$ cat config.mk
export PLATFORM = ihp-sg13g2
export DESIGN_NAME = router_pkt_tx
export DESIGN_NICKNAME = d
export VERILOG_FILES = /design/src/rtl/router_pkt_tx.sv
export SDC_FILE = /design/constraint.sdc
export NUM_CORES = 1
export LEC_CHECK = 0
export CORE_UTILIZATION = 40
export DETAILED_ROUTE_END_ITERATION = 12
export DONT_BUFFER_PORTS = 1
export PLACE_DENSITY = 0.54
export SKIP_CTS_REPAIR_TIMING = 1
export SLEW_MARGIN = 20
export SYNTH_ARGS = -nofsm -noshare
export SYNTH_HDL_FRONTEND = slang
export SYNTH_SLANG_ARGS = --single-unit
$ cat constraint.sdc
create_clock -name clk -period 2.3 [get_ports clk]
set_input_delay 0.69 -clock clk [delete_from_list [all_inputs] [get_ports clk]]
set_output_delay 0.69 -clock clk [all_outputs]
set_load 0.01 [all_outputs]
$ cat src/rtl/router_pkt_tx.sv
// Packet source for the 1x3 router: buffers a commanded payload, then sends header/payload/parity
// honouring busy and reports the router err outcome. Optional `PARITY_INJ_EN adds inj_err (inverted parity).
module router_pkt_tx #(
  parameter int MAX_LEN  = 63,
  parameter int ERR_WAIT = 3
) (
  input  logic       clk,
  input  logic       rst,
  input  logic       cmd_vld,
  output logic       cmd_rdy,
  input  logic [1:0] cmd_addr,
  input  logic [5:0] cmd_len,
  input  logic       pl_vld,
  input  logic [7:0] pl_data,
  output logic       pl_rdy,
  input  logic       busy,
  input  logic       err,
`ifdef PARITY_INJ_EN
  input  logic       inj_err,
`endif
  output logic       pkt_vld,
  output logic [7:0] din,
  output logic       tx_done,
  output logic       tx_err
);

  localparam int WCW = (ERR_WAIT > 1) ? $clog2(ERR_WAIT) : 1;

  typedef enum logic [2:0] {S_IDLE, S_LOAD, S_HDR, S_PLD, S_PAR, S_CHK, S_DONE} state_t;

  state_t         r_state, w_state_nxt;
  logic [7:0]     r_hdr, w_hdr;
  logic [5:0]     r_len, w_len;
  logic [5:0]     r_cnt, w_cnt;
  logic [7:0]     r_par, w_par;
  logic           r_flag, w_flag;
  logic [WCW-1:0] r_wcnt, w_wcnt;
  logic           r_cmd_rdy, w_cmd_rdy;
  logic           r_pl_rdy, w_pl_rdy;
  logic           r_pkt_vld, w_pkt_vld;
  logic [7:0]     r_din, w_din;
  logic           r_tx_done, w_tx_done;
  logic           r_tx_err, w_tx_err;
  logic           w_wr;
  logic           w_cmd_ok;
  logic [7:0]     w_inv;
  logic [7:0]     r_buf [MAX_LEN];

`ifdef PARITY_INJ_EN
  logic r_inj, w_inj;
  assign w_inv = {8{r_inj}};
`else
  assign w_inv = '0;
`endif

  assign w_cmd_ok = (cmd_len != '0) && (cmd_addr != 2'd3) && (32'(cmd_len) <= MAX_LEN);

  // Outputs are registered from the next-state values, so each one lines up with the state it belongs to.
  always_comb begin
    w_state_nxt = r_state;
    w_hdr       = r_hdr;
    w_len       = r_len;
    w_cnt       = r_cnt;
    w_par       = r_par;
    w_flag      = r_flag;
    w_wcnt      = r_wcnt;
    w_pkt_vld   = r_pkt_vld;
    w_din       = r_din;
    w_tx_err    = 1'b0;
    w_wr        = 1'b0;
`ifdef PARITY_INJ_EN
    w_inj       = r_inj;
`endif
    case (r_state)
      S_IDLE: begin
        if (r_cmd_rdy && cmd_vld) begin
          if (w_cmd_ok) begin
            w_hdr       = {cmd_len, cmd_addr};
            w_len       = cmd_len;
            w_cnt       = '0;
            w_par       = '0;
            w_flag      = 1'b0;
`ifdef PARITY_INJ_EN
            w_inj       = inj_err;
`endif
            w_state_nxt = S_LOAD;
          end else begin
            w_tx_err    = 1'b1;
            w_state_nxt = S_DONE;
          end
        end
      end
      S_LOAD: begin
        if (r_pl_rdy && pl_vld) begin
          w_wr = 1'b1;
          if (r_cnt == r_len - 6'd1) begin
            w_cnt       = '0;
            w_pkt_vld   = 1'b1;
            w_din       = r_hdr;
            w_state_nxt = S_HDR;
          end else begin
            w_cnt = r_cnt + 6'd1;
          end
        end
      end
      S_HDR: begin
        if (!busy) begin
          w_par       = r_par ^ r_din;
          w_din       = r_buf[0];
          w_state_nxt = S_PLD;
        end
      end
      S_PLD: begin
        if (!busy) begin
          w_par = r_par ^ r_din;
          if (r_cnt == r_len - 6'd1) begin
            w_pkt_vld   = 1'b0;
            w_din       = (r_par ^ r_din) ^ w_inv;
            w_state_nxt = S_PAR;
          end else begin
            w_cnt = r_cnt + 6'd1;
            w_din = r_buf[r_cnt + 6'd1];
          end
        end
      end
      S_PAR: begin
        if (err) w_flag = 1'b1;
        if (!busy) begin
          w_wcnt      = '0;
          w_din       = '0;
          w_state_nxt = S_CHK;
        end
      end
      S_CHK: begin
        if (err) w_flag = 1'b1;
        if (r_wcnt == WCW'(ERR_WAIT - 1)) begin
          w_tx_err    = r_flag | err;
          w_state_nxt = S_DONE;
        end else begin
          w_wcnt = r_wcnt + 1'b1;
        end
      end
      S_DONE: w_state_nxt = S_IDLE;
      default: w_state_nxt = S_IDLE;
    endcase
    w_cmd_rdy = (w_state_nxt == S_IDLE);
    w_pl_rdy  = (w_state_nxt == S_LOAD);
    w_tx_done = (w_state_nxt == S_DONE);
  end

  always_ff @(posedge clk or posedge rst) begin
    if (rst) begin
      r_state   <= S_IDLE;
      r_hdr     <= '0;
      r_len     <= '0;
      r_cnt     <= '0;
      r_par     <= '0;
      r_flag    <= 1'b0;
      r_wcnt    <= '0;
      r_cmd_rdy <= 1'b0;
      r_pl_rdy  <= 1'b0;
      r_pkt_vld <= 1'b0;
      r_din     <= '0;
      r_tx_done <= 1'b0;
      r_tx_err  <= 1'b0;
`ifdef PARITY_INJ_EN
      r_inj     <= 1'b0;
`endif
    end else begin
      r_state   <= w_state_nxt;
      r_hdr     <= w_hdr;
      r_len     <= w_len;
      r_cnt     <= w_cnt;
      r_par     <= w_par;
      r_flag    <= w_flag;
      r_wcnt    <= w_wcnt;
      r_cmd_rdy <= w_cmd_rdy;
      r_pl_rdy  <= w_pl_rdy;
      r_pkt_vld <= w_pkt_vld;
      r_din     <= w_din;
      r_tx_done <= w_tx_done;
      r_tx_err  <= w_tx_err;
`ifdef PARITY_INJ_EN
      r_inj     <= w_inj;
`endif
    end
  end

  always_ff @(posedge clk) begin
    if (w_wr) r_buf[r_cnt] <= pl_data;
  end

  assign cmd_rdy = r_cmd_rdy;
  assign pl_rdy  = r_pl_rdy;
  assign pkt_vld = r_pkt_vld;
  assign din     = r_din;
  assign tx_done = r_tx_done;
  assign tx_err  = r_tx_err;

endmodule

==> results of run 1 <==
-- synthesized netlist by cell type, types with 6 or more instances --
cell      count
buf_2       100
xnor2_1       7
and3_1        6
or2_1         8
dfrbpq_1    545
a21o_1       14
a22oi_1      56
inv_1        13
mux4_1       50
a21oi_1      39
o21ai_1      73
buf_1       102
nor2_1       48
nand2_1      91
mux2_1      623
nand2b_1     35
buf_4        31
nand3_1      22
a221oi_1     86
nor2b_1      26
and2_1       15
nor3_1       11
-- final timing paths --
check | start | slack (ns) | to | depth (start not counted)
worst max-delay path | r_cnt[1] | 0.24 | din[1] | 10
worst min register to register | r_flag | 0.29 | r_flag | 2
worst max register to register | r_cnt[1] | 0.24 | din[1] | 10
worst min-delay path | r_flag | 0.29 | r_flag | 2
max in group asynchronous | rst | 1.23 | r_cnt[0] | 3
min in group asynchronous | rst | 0.58 | r_par[1] | 1
-- metrics by stage --
step / std cells / cell area, um^2 / setup WS, ns
after floorplan: 2543 / 51700 / 0.557
final: 2615 / 55500 / 0.244
after detailed placement: 2516 / 51100 / 0.0329
after global placement: 2516 / 51100 / -0.00655
after global routing: 2615 / 55500 / 0.0224
after CTS: 2615 / 55500 / 0.0215
-- worst min-delay path: stages (launching register included) --
cell      delay, ns
dfrbpq_1       0.17
a21oi_1        0.05
nor2_1         0.04
-- sequential cells by signal, indices dropped and copies added (netlist names) --
register and flops:
r_flag 1, r_buf 504, r_state 3, r_par 8
r_hdr 8, pl_rdy 1, tx_err 1, cmd_rdy 1
r_wcnt 2, r_cnt 6, pkt_vld 1, din 8
tx_done 1
-- logic make-up after synthesis --
kind of cell,Yosys count
other,1
muxes,674
xor gates and xnor gates,8
AOI/OAI and AO/OA,269
DFF,545
and+or+nand+nor,289
buffers and inverters,254
-- layer usage --
metal	vias to the layer above	wire, um	part of all wire	GRT usage
Metal4	9	2340	0.023	0.00274
Metal2	7957	49800	0.49	0.204
Metal1	8515	-	-	-
Metal3	289	48700	0.48	0.159
Metal5	-	43	0.00043	0
-- cell type report --
type                       count  area (um^2)
tie                          504         3660
multi-input combinational   1240        18900
clock inverter                 1         5.44
inverter                      14         81.6
sequential                   545        26700
timing repair buffer         213         1740
fill                        6566        63500
clock buffer                  98         4450
-- power groups by stage --
stage,Clock (mW),Sequential (mW),Combinational [mW]
final,9.22,16.3,6.42
after global placement,0,16.3,6.35
after floorplan,0,16.0,4.95
after global routing,9.63,16.4,6.94
after detailed placement,0,16.4,6.37
after CTS,9.28,16.3,6.41
==> flow_metrics.env, run 1 <==
export IMPL_status="finished, violations left"
export IMPL_violations="max-fanout violations"
export IMPL_nNetsFinal=2626
export IMPL_fanout_violations=1
export IMPL_synthSimpleGateAreaFrac=0.0522
export IMPL_cts_buffers=86
export IMPL_total_power_mw=31.9
export IMPL_grt_ovfl_total=0
export IMPL_comb_power_share=0.201
export IMPL_slowest_delay_ns=0.25
export IMPL_pwr_share_clk=0.289
export IMPL_skew_ns=0.00653
export IMPL_vias=16800
export IMPL_switching_share=0.222
export IMPL_crit_path_max_fanout=8
export IMPL_core_um2=119000
export IMPL_yosysTopAreaCellShare=0.556
export IMPL_seqPwrFrac=0.510
export IMPL_clock_sinks=545
export IMPL_power_internal_mw=24.8
export IMPL_synth_seq_cells=545
export IMPL_hp_class="flip-flop to flip-flop"
export IMPL_grt_pass1_vias=18200
export IMPL_vias_per_cell=6.41
export IMPL_hold_viol=0
export IMPL_utilization=0.467
export IMPL_path_buf_inv=3
export IMPL_syn_area_um2=48000
export IMPL_dieWidth_um=381
export IMPL_rsz0062_at_grt="false"
export IMPL_drc=0
export IMPL_required_ns=2.50
export IMPL_setup_violations=0
export IMPL_grt_pass1_wl_mm=147
export IMPL_io_pins=35
export IMPL_drtAntennaViolNets=0
export IMPL_synth_distinct_cells=38
export IMPL_globalplace_congestion=0.448
export IMPL_die_area_um2=146000
export IMPL_ys_flop_type="dfrbpq_1"
export IMPL_drv_cap=0
export IMPL_clk_latency_ns=0.34
export IMPL_cts_root_buf="buf_16"
export IMPL_grtUsageTotal=0.0904
export IMPL_grt_max_degree=64
export IMPL_diodes=0
export IMPL_wire_per_inst_um=38.6
export IMPL_syn_avg_cell_area_um2=23.5
export IMPL_clockBufferDepth=3
export IMPL_die_h_um=381
export IMPL_taps=0
export IMPL_final_common_cell="mux2_1"
export IMPL_wl_mm=101
export IMPL_fin_tns_setup_ns=0
export IMPL_tightest_slew_ns=0.516
export IMPL_hpwl_mm=71.2
export IMPL_synth_compound_area_frac=0.0638
export IMPL_io_buffers=0
export IMPL_cts_tree="done"
export IMPL_layout_common_cells="mux2_1 (623), dfrbpq_1 (545), tiehi (504), buf_1 (152), buf_16 (98)"
export IMPL_finalCritPeriodShare=0.894
export IMPL_cp_end_kind="flip-flop"
export IMPL_synth_mux_area_frac=0.276
export IMPL_initial_core_util=0.403
export IMPL_fin_crit_ns=2.06
export IMPL_h_tree_depth=4
export IMPL_cp_arrival_ns=2.26
export IMPL_worst_setup_path_type="flip-flop to flip-flop"
export IMPL_yosysSeqAreaShare=0.556
export IMPL_synth_cells=2040
export IMPL_yosys_warnings=1
export IMPL_startpoint_type="flip-flop"
export IMPL_dr_first_iter_drc_count=1008
export IMPL_drive_gt1_frac=0.0677
export IMPL_max_freq_ghz=0.486
export IMPL_rows=91
export IMPL_power_density_nw_per_um2=575
export IMPL_path_cells="buf_2, buf_2, buf_1, mux2_1, a221oi_1, a21oi_1, a221oi_1, nor3_1, o21ai_1, nand4_1"
export IMPL_crit_family="buffers and inverters"
export IMPL_p_leak_nw=4330
export IMPL_synth_comb_area_leader="multiplexers"
export IMPL_power_switching_mw=7.09
export IMPL_drv_slew=0
export IMPL_yosysTopAreaCell="dfrbpq_1"
export IMPL_antenna_found_initial=0
export IMPL_area_growth_pct=15.7
export IMPL_whs_ns=0.292
export IMPL_synth_xor_area_share=0.00242
export IMPL_ir_worst_vdd_mv=12.8
export IMPL_synth_area_leaders="dfrbpq_1 (56%), mux2_1 (24%), mux4_1 (4.0%), a221oi_1 (2.6%), buf_2 (1.9%)"
export IMPL_first_pass_iters=4
export IMPL_crit_path_top_delay_cell="dfrbpq_1"
export IMPL_clkTransAtPathRegs_ns=0.03
export IMPL_relSlewSlack=0.794
(Power assumes the default switching activity.)
==> run 2, diff against run 1 <==
--- a/config.mk
+++ b/config.mk
@@ -8,7 +8,7 @@
 export CORE_UTILIZATION = 40
 export DETAILED_ROUTE_END_ITERATION = 12
 export DONT_BUFFER_PORTS = 1
-export PLACE_DENSITY = 0.54
+export PLACE_DENSITY_LB_ADDON = 0.2
 export SKIP_CTS_REPAIR_TIMING = 1
 export SLEW_MARGIN = 20
 export SYNTH_ARGS = -nofsm -noshare
==> run 2 against run 1 <==
Effect of this change:
- the flow still finishes with violations (max-fanout violations)
- count of clock-buffer cells in the layout did not move
- clock skew rose by 0.021 ns
- global-route usage fell by 0.091 points
- wire length fell by 0.98%
- core utilization rose by 0.10 points
==> flow_metrics.env, run 2 (synthesis gave the netlist of run 1 again) <==
export IMPL_relSlewSlack=0.837
export IMPL_hpwl_mm=70.2
export IMPL_clkTransAtPathRegs_ns=0.03
export IMPL_drc=0
export IMPL_top_register="r_buf"
export IMPL_hp_class="flip-flop to flip-flop"
export IMPL_vias_per_cell=6.44
export IMPL_whs_path_depth=2
export IMPL_cts_root_buf="buf_16"
export IMPL_dr_first_iter_drc_count=944
export IMPL_rows=91
export IMPL_max_freq_ghz=0.470
export IMPL_wl_mm=99.9
export IMPL_grt_pass1_wl_mm=146
export IMPL_skew_ns=0.0275
export IMPL_power_density_nw_per_um2=573
export IMPL_rr_worst_depth=9
export IMPL_first_pass_iters=5
export IMPL_worst_slack_ns=0.170
export IMPL_path_cells="buf_1, buf_2, buf_2, mux2_1, a221oi_1, a21o_1, a221oi_1, o21ai_1, nand4_1"
export IMPL_grt_pass1_vias=18300
export IMPL_initial_core_util=0.403
export IMPL_cts_buffers=86
export IMPL_setup_violations=0
export IMPL_status="finished, violations left"
export IMPL_globalplace_congestion=0.457
export IMPL_dp_slack_ns=0.157
export IMPL_antenna_found_initial=0
export IMPL_fin_tns_setup_ns=0
export IMPL_ir_worst_vdd_mv=12.0
export IMPL_core_um2=119000
export IMPL_io_buffers=0
export IMPL_layout_common_cells="mux2_1 (623), dfrbpq_1 (545), tiehi (504), buf_1 (149), buf_16 (98)"
export IMPL_crit_path_top_delay_cell="buf_1"
export IMPL_seq_area_um2=26700
export IMPL_cts_tree="done"
export IMPL_required_ns=2.51
export IMPL_grt_max_degree=64
export IMPL_n_fill_cell=6578
export IMPL_violations="max-fanout violations"
export IMPL_grtUsageTotal=0.0894
export IMPL_fin_crit_ns=2.13
export IMPL_p_leak_nw=4320
export IMPL_area_growth_pct=16.0
export IMPL_utilization=0.468
export IMPL_final_cell_area_um2=55700
export IMPL_hold_viol=0
export IMPL_largest_register_ffs=504
export IMPL_clockBufferDepth=3
export IMPL_crit_path_max_fanout=8
export IMPL_drive_gt1_frac=0.0705
export IMPL_cp_arrival_ns=2.34
export IMPL_fanout_violations=1
export IMPL_nNetsFinal=2634
export IMPL_diodes=0
export IMPL_vias=16900
export IMPL_h_tree_depth=4
export IMPL_grt_ovfl_total=0
export IMPL_die_h_um=381
export IMPL_slowest_delay_ns=0.30
export IMPL_multi_input_area_um2=18900
export IMPL_startpoint_type="flip-flop"
export IMPL_whs_ns=0.300
export IMPL_cp_end_kind="flip-flop"
export IMPL_clk_latency_ns=0.35
export IMPL_dpl_instance_area_um2=51200
export IMPL_clock_sinks=545
export IMPL_worst_setup_path_type="flip-flop to flip-flop"
export IMPL_wire_per_inst_um=38.1
export IMPL_drv_cap=0
export IMPL_drv_slew=0
export IMPL_finalCritPeriodShare=0.926
export IMPL_io_pins=35
export IMPL_dieWidth_um=381
export IMPL_drtAntennaViolNets=0
export IMPL_final_common_cell="mux2_1"
export IMPL_tightest_slew_ns=0.408
export IMPL_taps=0
export IMPL_die_area_um2=146000
export IMPL_rsz0062_at_grt="false"
[run 2: report_power, final]
group          total (mW)  switching, mW  internal (mW)
clock                9.20           3.02           6.18
combinational        6.41           3.16           3.24
sequential           16.3          0.827           15.4
[run 2: final timing paths]
| kind | endpoint | from | slack (ns) |
|---|---|---|---|
| max | din[6] | r_cnt[1] | 0.17 |
| min | r_flag | r_flag | 0.30 |
| max reg2reg | din[6] | r_cnt[1] | 0.17 |
| min reg2reg | r_flag | r_flag | 0.30 |
| max in group asynchronous | r_cnt[0] | rst | 1.01 |
| min in group asynchronous | r_par[2] | rst | 0.70 |
[run 2: per-layer routing]
layer | vias to the layer above | track usage | routed length (um)
Metal1 | 8536 | - | -
Metal2 | 8014 | 0.200 | 48900
Metal4 | 8 | 0.000749 | 2310
Metal3 | 335 | 0.160 | 48600
Metal5 | - | 0 | 70
[run 2: worst max-delay path: cells and delay by family, from the launching register on]
kind / cells / cell delay, ns
AOI/OAI and AO/OA: 4 / 0.66
muxes: 1 / 0.21
DFF: 1 / 0.26
buffers and inverters: 3 / 0.73
and+or+nand+nor: 1 / 0.14
[run 2: area by class of cell]
class,instances,area share
Clock inverter,1,0.0000978
Inverter,14,0.00147
Multi-Input combinational cell,1240,0.340
Clock buffer,98,0.0799
Timing Repair Buffer,221,0.0335
Tie cell,504,0.0657
Sequential cell,545,0.480
[run 2: per-stage QoR]
stage | cells | power [mW]
3_3_place_gp | 2521 | 22.6
2_1_floorplan | 2543 | 20.9
5_1_grt | 2623 | 32.9
3_5_place_dp | 2521 | 22.7
4_1_cts | 2620 | 31.9
6_report | 2623 | 31.9
==> run 3, diff against run 2 <==
--- a/config.mk
+++ b/config.mk
@@ -5,6 +5,8 @@
 export SDC_FILE = /design/constraint.sdc
 export NUM_CORES = 1
 export LEC_CHECK = 0
+export ABC_AREA = 1
+export CORE_MARGIN = 17
 export CORE_UTILIZATION = 40
 export DETAILED_ROUTE_END_ITERATION = 12
 export DONT_BUFFER_PORTS = 1
==> constraint.sdc (replaced) <==
create_clock -name clk -period 2 [get_ports clk]
set_input_delay 0.6 -clock clk [delete_from_list [all_inputs] [get_ports clk]]
set_output_delay 0.6 -clock clk [all_outputs]
set_load 0.01 [all_outputs]
==> run 3 against run 2 <==
Effect of this change:
- the flow still finishes with violations (max-fanout violations)
- core utilization down 0.35 points
- clock skew decreased by 0.016 ns
- non-clock buffer count rose by 204
==> flow_metrics.env, run 3 <==
export IMPL_fin_crit_ns=1.84
export IMPL_largest_register_ffs=504
export IMPL_first_pass_iters=5
export IMPL_synth_seq_cells=545
export IMPL_clockBufferDepth=3
export IMPL_globalplace_congestion=0.448
export IMPL_total_power_mw=36.6
export IMPL_grt_pass1_wl_mm=165
export IMPL_taps=0
export IMPL_vias=22500
export IMPL_core_um2=125000
export IMPL_clock_sinks=545
export IMPL_drc=0
export IMPL_cts_root_buf="buf_16"
export IMPL_n_fill_cell=7592
export IMPL_status="finished, violations left"
export IMPL_grtUsagemetal2=0.215
export IMPL_grtUsageTotal=0.0944
export IMPL_cts_tree="done"
export IMPL_required_ns=2.21
export IMPL_grt_use_metal4=0.000549
export IMPL_syn_area_um2=50800
export IMPL_rows=93
export IMPL_whs_endpoint="r_flag"
export IMPL_crit_path_max_fanout=6
export IMPL_grt_busiest_layer="Metal2"
export IMPL_synth_area_leaders="dfrbpq_1 (53%), nand2_1 (16%), o21ai_1 (10%), buf_8 (4.5%), nand3_1 (3.1%)"
export IMPL_die_h_um=391
export IMPL_skew_ns=0.0117
export IMPL_top_register="r_buf"
export IMPL_drv_cap=0
export IMPL_rrSetupSlack_ns=0.16
export IMPL_slowest_delay_ns=0.25
export IMPL_fin_tns_setup_ns=0
export IMPL_yosysTopAreaCellShare=0.525
export IMPL_dr_first_iter_drc_count=1072
export IMPL_io_buffers=0
export IMPL_synth_cells=3226
export IMPL_rr_endpoint="din[1]"
export IMPL_dp_slack_ns=0.0882
export IMPL_hp_class="flip-flop to flip-flop"
export IMPL_power_density_nw_per_um2=629
export IMPL_crit_path_top_delay_cell="buf_1"
export IMPL_grt_ovfl_total=0
export IMPL_dpl_instance_area_um2=53600
export IMPL_max_freq_ghz=0.544
export IMPL_startpoint_type="flip-flop"
export IMPL_cts_buffers=86
export IMPL_clk_latency_ns=0.34
export IMPL_synth_distinct_cells=33
export IMPL_ys_flop_type="dfrbpq_1"
export IMPL_clkTransAtPathRegs_ns=0.03
export IMPL_hp_start="r_flag"
export IMPL_ir_worst_vdd_mv=17.6
export IMPL_use_metal3=0.166
export IMPL_cp_end_kind="flip-flop"
export IMPL_yosysMostFrequentCell="nand2_1"
export IMPL_h_tree_depth=4
export IMPL_area_growth_pct=14.3
export IMPL_tightest_slew_ns=0.408
export IMPL_final_cell_area_um2=58100
export IMPL_yosysTopAreaCell="dfrbpq_1"
export IMPL_antenna_found_initial=0
export IMPL_wire_per_inst_um=28.3
export IMPL_timing_rr_start="r_cnt[1]"
export IMPL_utilization=0.464
export IMPL_yosysSeqAreaShare=0.525
export IMPL_rr_worst_depth=13
export IMPL_grt_max_degree=17
export IMPL_io_pins=35
export IMPL_wl_mm=112
export IMPL_dieWidth_um=391
export IMPL_setup_violations=0
export IMPL_initial_core_util=0.406
export IMPL_cp_arrival_ns=2.05
export IMPL_violations="max-fanout violations"
export IMPL_die_area_um2=153000
export IMPL_syn_avg_cell_area_um2=15.8
export IMPL_path_cells="buf_1, buf_1, buf_1, nand3_1, nand2_1, nor2_1, nand2_1, nand2_1, nand2_1, nand3_1, nand3_1, nand3_1, a21oi_1"
export IMPL_layout_common_cells="nand2_1 (1088), o21ai_1 (564), dfrbpq_1 (545), tiehi (504), buf_1 (272)"
export IMPL_hpwl_mm=84.9
export IMPL_final_common_cell="nand2_1"
export IMPL_p_leak_nw=4450
export IMPL_drive_gt1_frac=0.0870
export IMPL_vias_per_cell=5.69
export IMPL_hold_viol=0
export IMPL_grt_pass1_vias=22800
export IMPL_diodes=0
export IMPL_worst_slack_ns=0.160
export IMPL_finalCritPeriodShare=0.920
export IMPL_yosys_warnings=1
export IMPL_drtAntennaViolNets=0
export IMPL_fanout_violations=1
export IMPL_drv_slew=0
export IMPL_nNetsFinal=3955
export IMPL_worst_setup_path_type="flip-flop to flip-flop"
export IMPL_relSlewSlack=0.837
export IMPL_rsz0062_at_grt="false"
export IMPL_synth_commonest_cells="nand2_1 (1093), o21ai_1 (564), dfrbpq_1 (545)"
export IMPL_whs_path_depth=2
-- run 3: cell types whose count changed after synthesis, sizes merged, moves of 50 or more --
cell / before / now
a221oi: 86 / 1
nand3: 22 / 176
buf: 240 / 309
inv: 14 / 95
nor2: 50 / 139
nand2: 91 / 1147
mux2: 624 / 5
o21ai: 73 / 564
mux4: 50 / 0
-- run 3: worst max path at each step --
stage                          start           to  slack, ns  cells after the start
after floorplan           cmd_len[3]     r_hdr[2]       0.44                      9
after global placement      r_cnt[0]       din[7]       0.10                     14
after detailed placement    r_cnt[1]  r_buf[6][3]       0.09                      9
after CTS                   r_cnt[0]       din[7]       0.07                     14
after global routing        r_cnt[1]       din[4]      0.001                     13
final                       r_cnt[1]       din[1]       0.16                     13
-- run 3: metrics by stage --
stage | hold WS, ns | std cells
2_1_floorplan | 0.261 | 3729
3_3_place_gp | 0.275 | 3844
3_5_place_dp | 0.280 | 3844
4_1_cts | 0.287 | 3943
5_1_grt | 0.298 | 3944
6_report | 0.284 | 3944
-- run 3: worst max-delay path: cells and delay by family, from the launching register on --
kind            cells  cell delay, ns
buf+inv             3            0.70
simple gates        9            0.72
flops               1            0.21
compound gates      1            0.08
-- run 3: cells by family (layout without fill, tap and decap cells) --
logic type,Yosys count,count (layout),synth area share
xor gates and xnor gates,17,17,0.00485
AOI/OAI and AO/OA,669,669,0.122
and+or+nand+nor,1585,1585,0.243
DFF,545,545,0.525
muxes,5,5,0.00182
other,1,504,0.000143
buffers and inverters,404,619,0.104
-- run 3: routing by layer --
| metal | vias to the layer above | wire, um |
|---|---|---|
| Metal1 | 11800 | - |
| Metal2 | 10300 | 55300 |
| Metal3 | 349 | 53600 |
| Metal4 | 9 | 2570 |
| Metal5 | - | 46 |
-- run 3: power by group --
group | internal (mW) | switching, mW | total, mW
combinational | 2.62 | 5.39 | 8.01
clock | 7.11 | 3.51 | 10.6
sequential | 17.2 | 0.736 | 17.9
-- run 3: cell type report --
type / count / area, um^2 / share of cell area
Clock buffer: 98 / 4450 / 0.0765
Clock inverter: 1 / 5.44 / 0.0000937
Inverter: 95 / 557 / 0.00959
Multi-Input combinational cell: 2276 / 18900 / 0.325
Sequential cell: 545 / 26700 / 0.459
Tie cell: 504 / 3660 / 0.0630
Timing Repair Buffer: 425 / 3840 / 0.0661
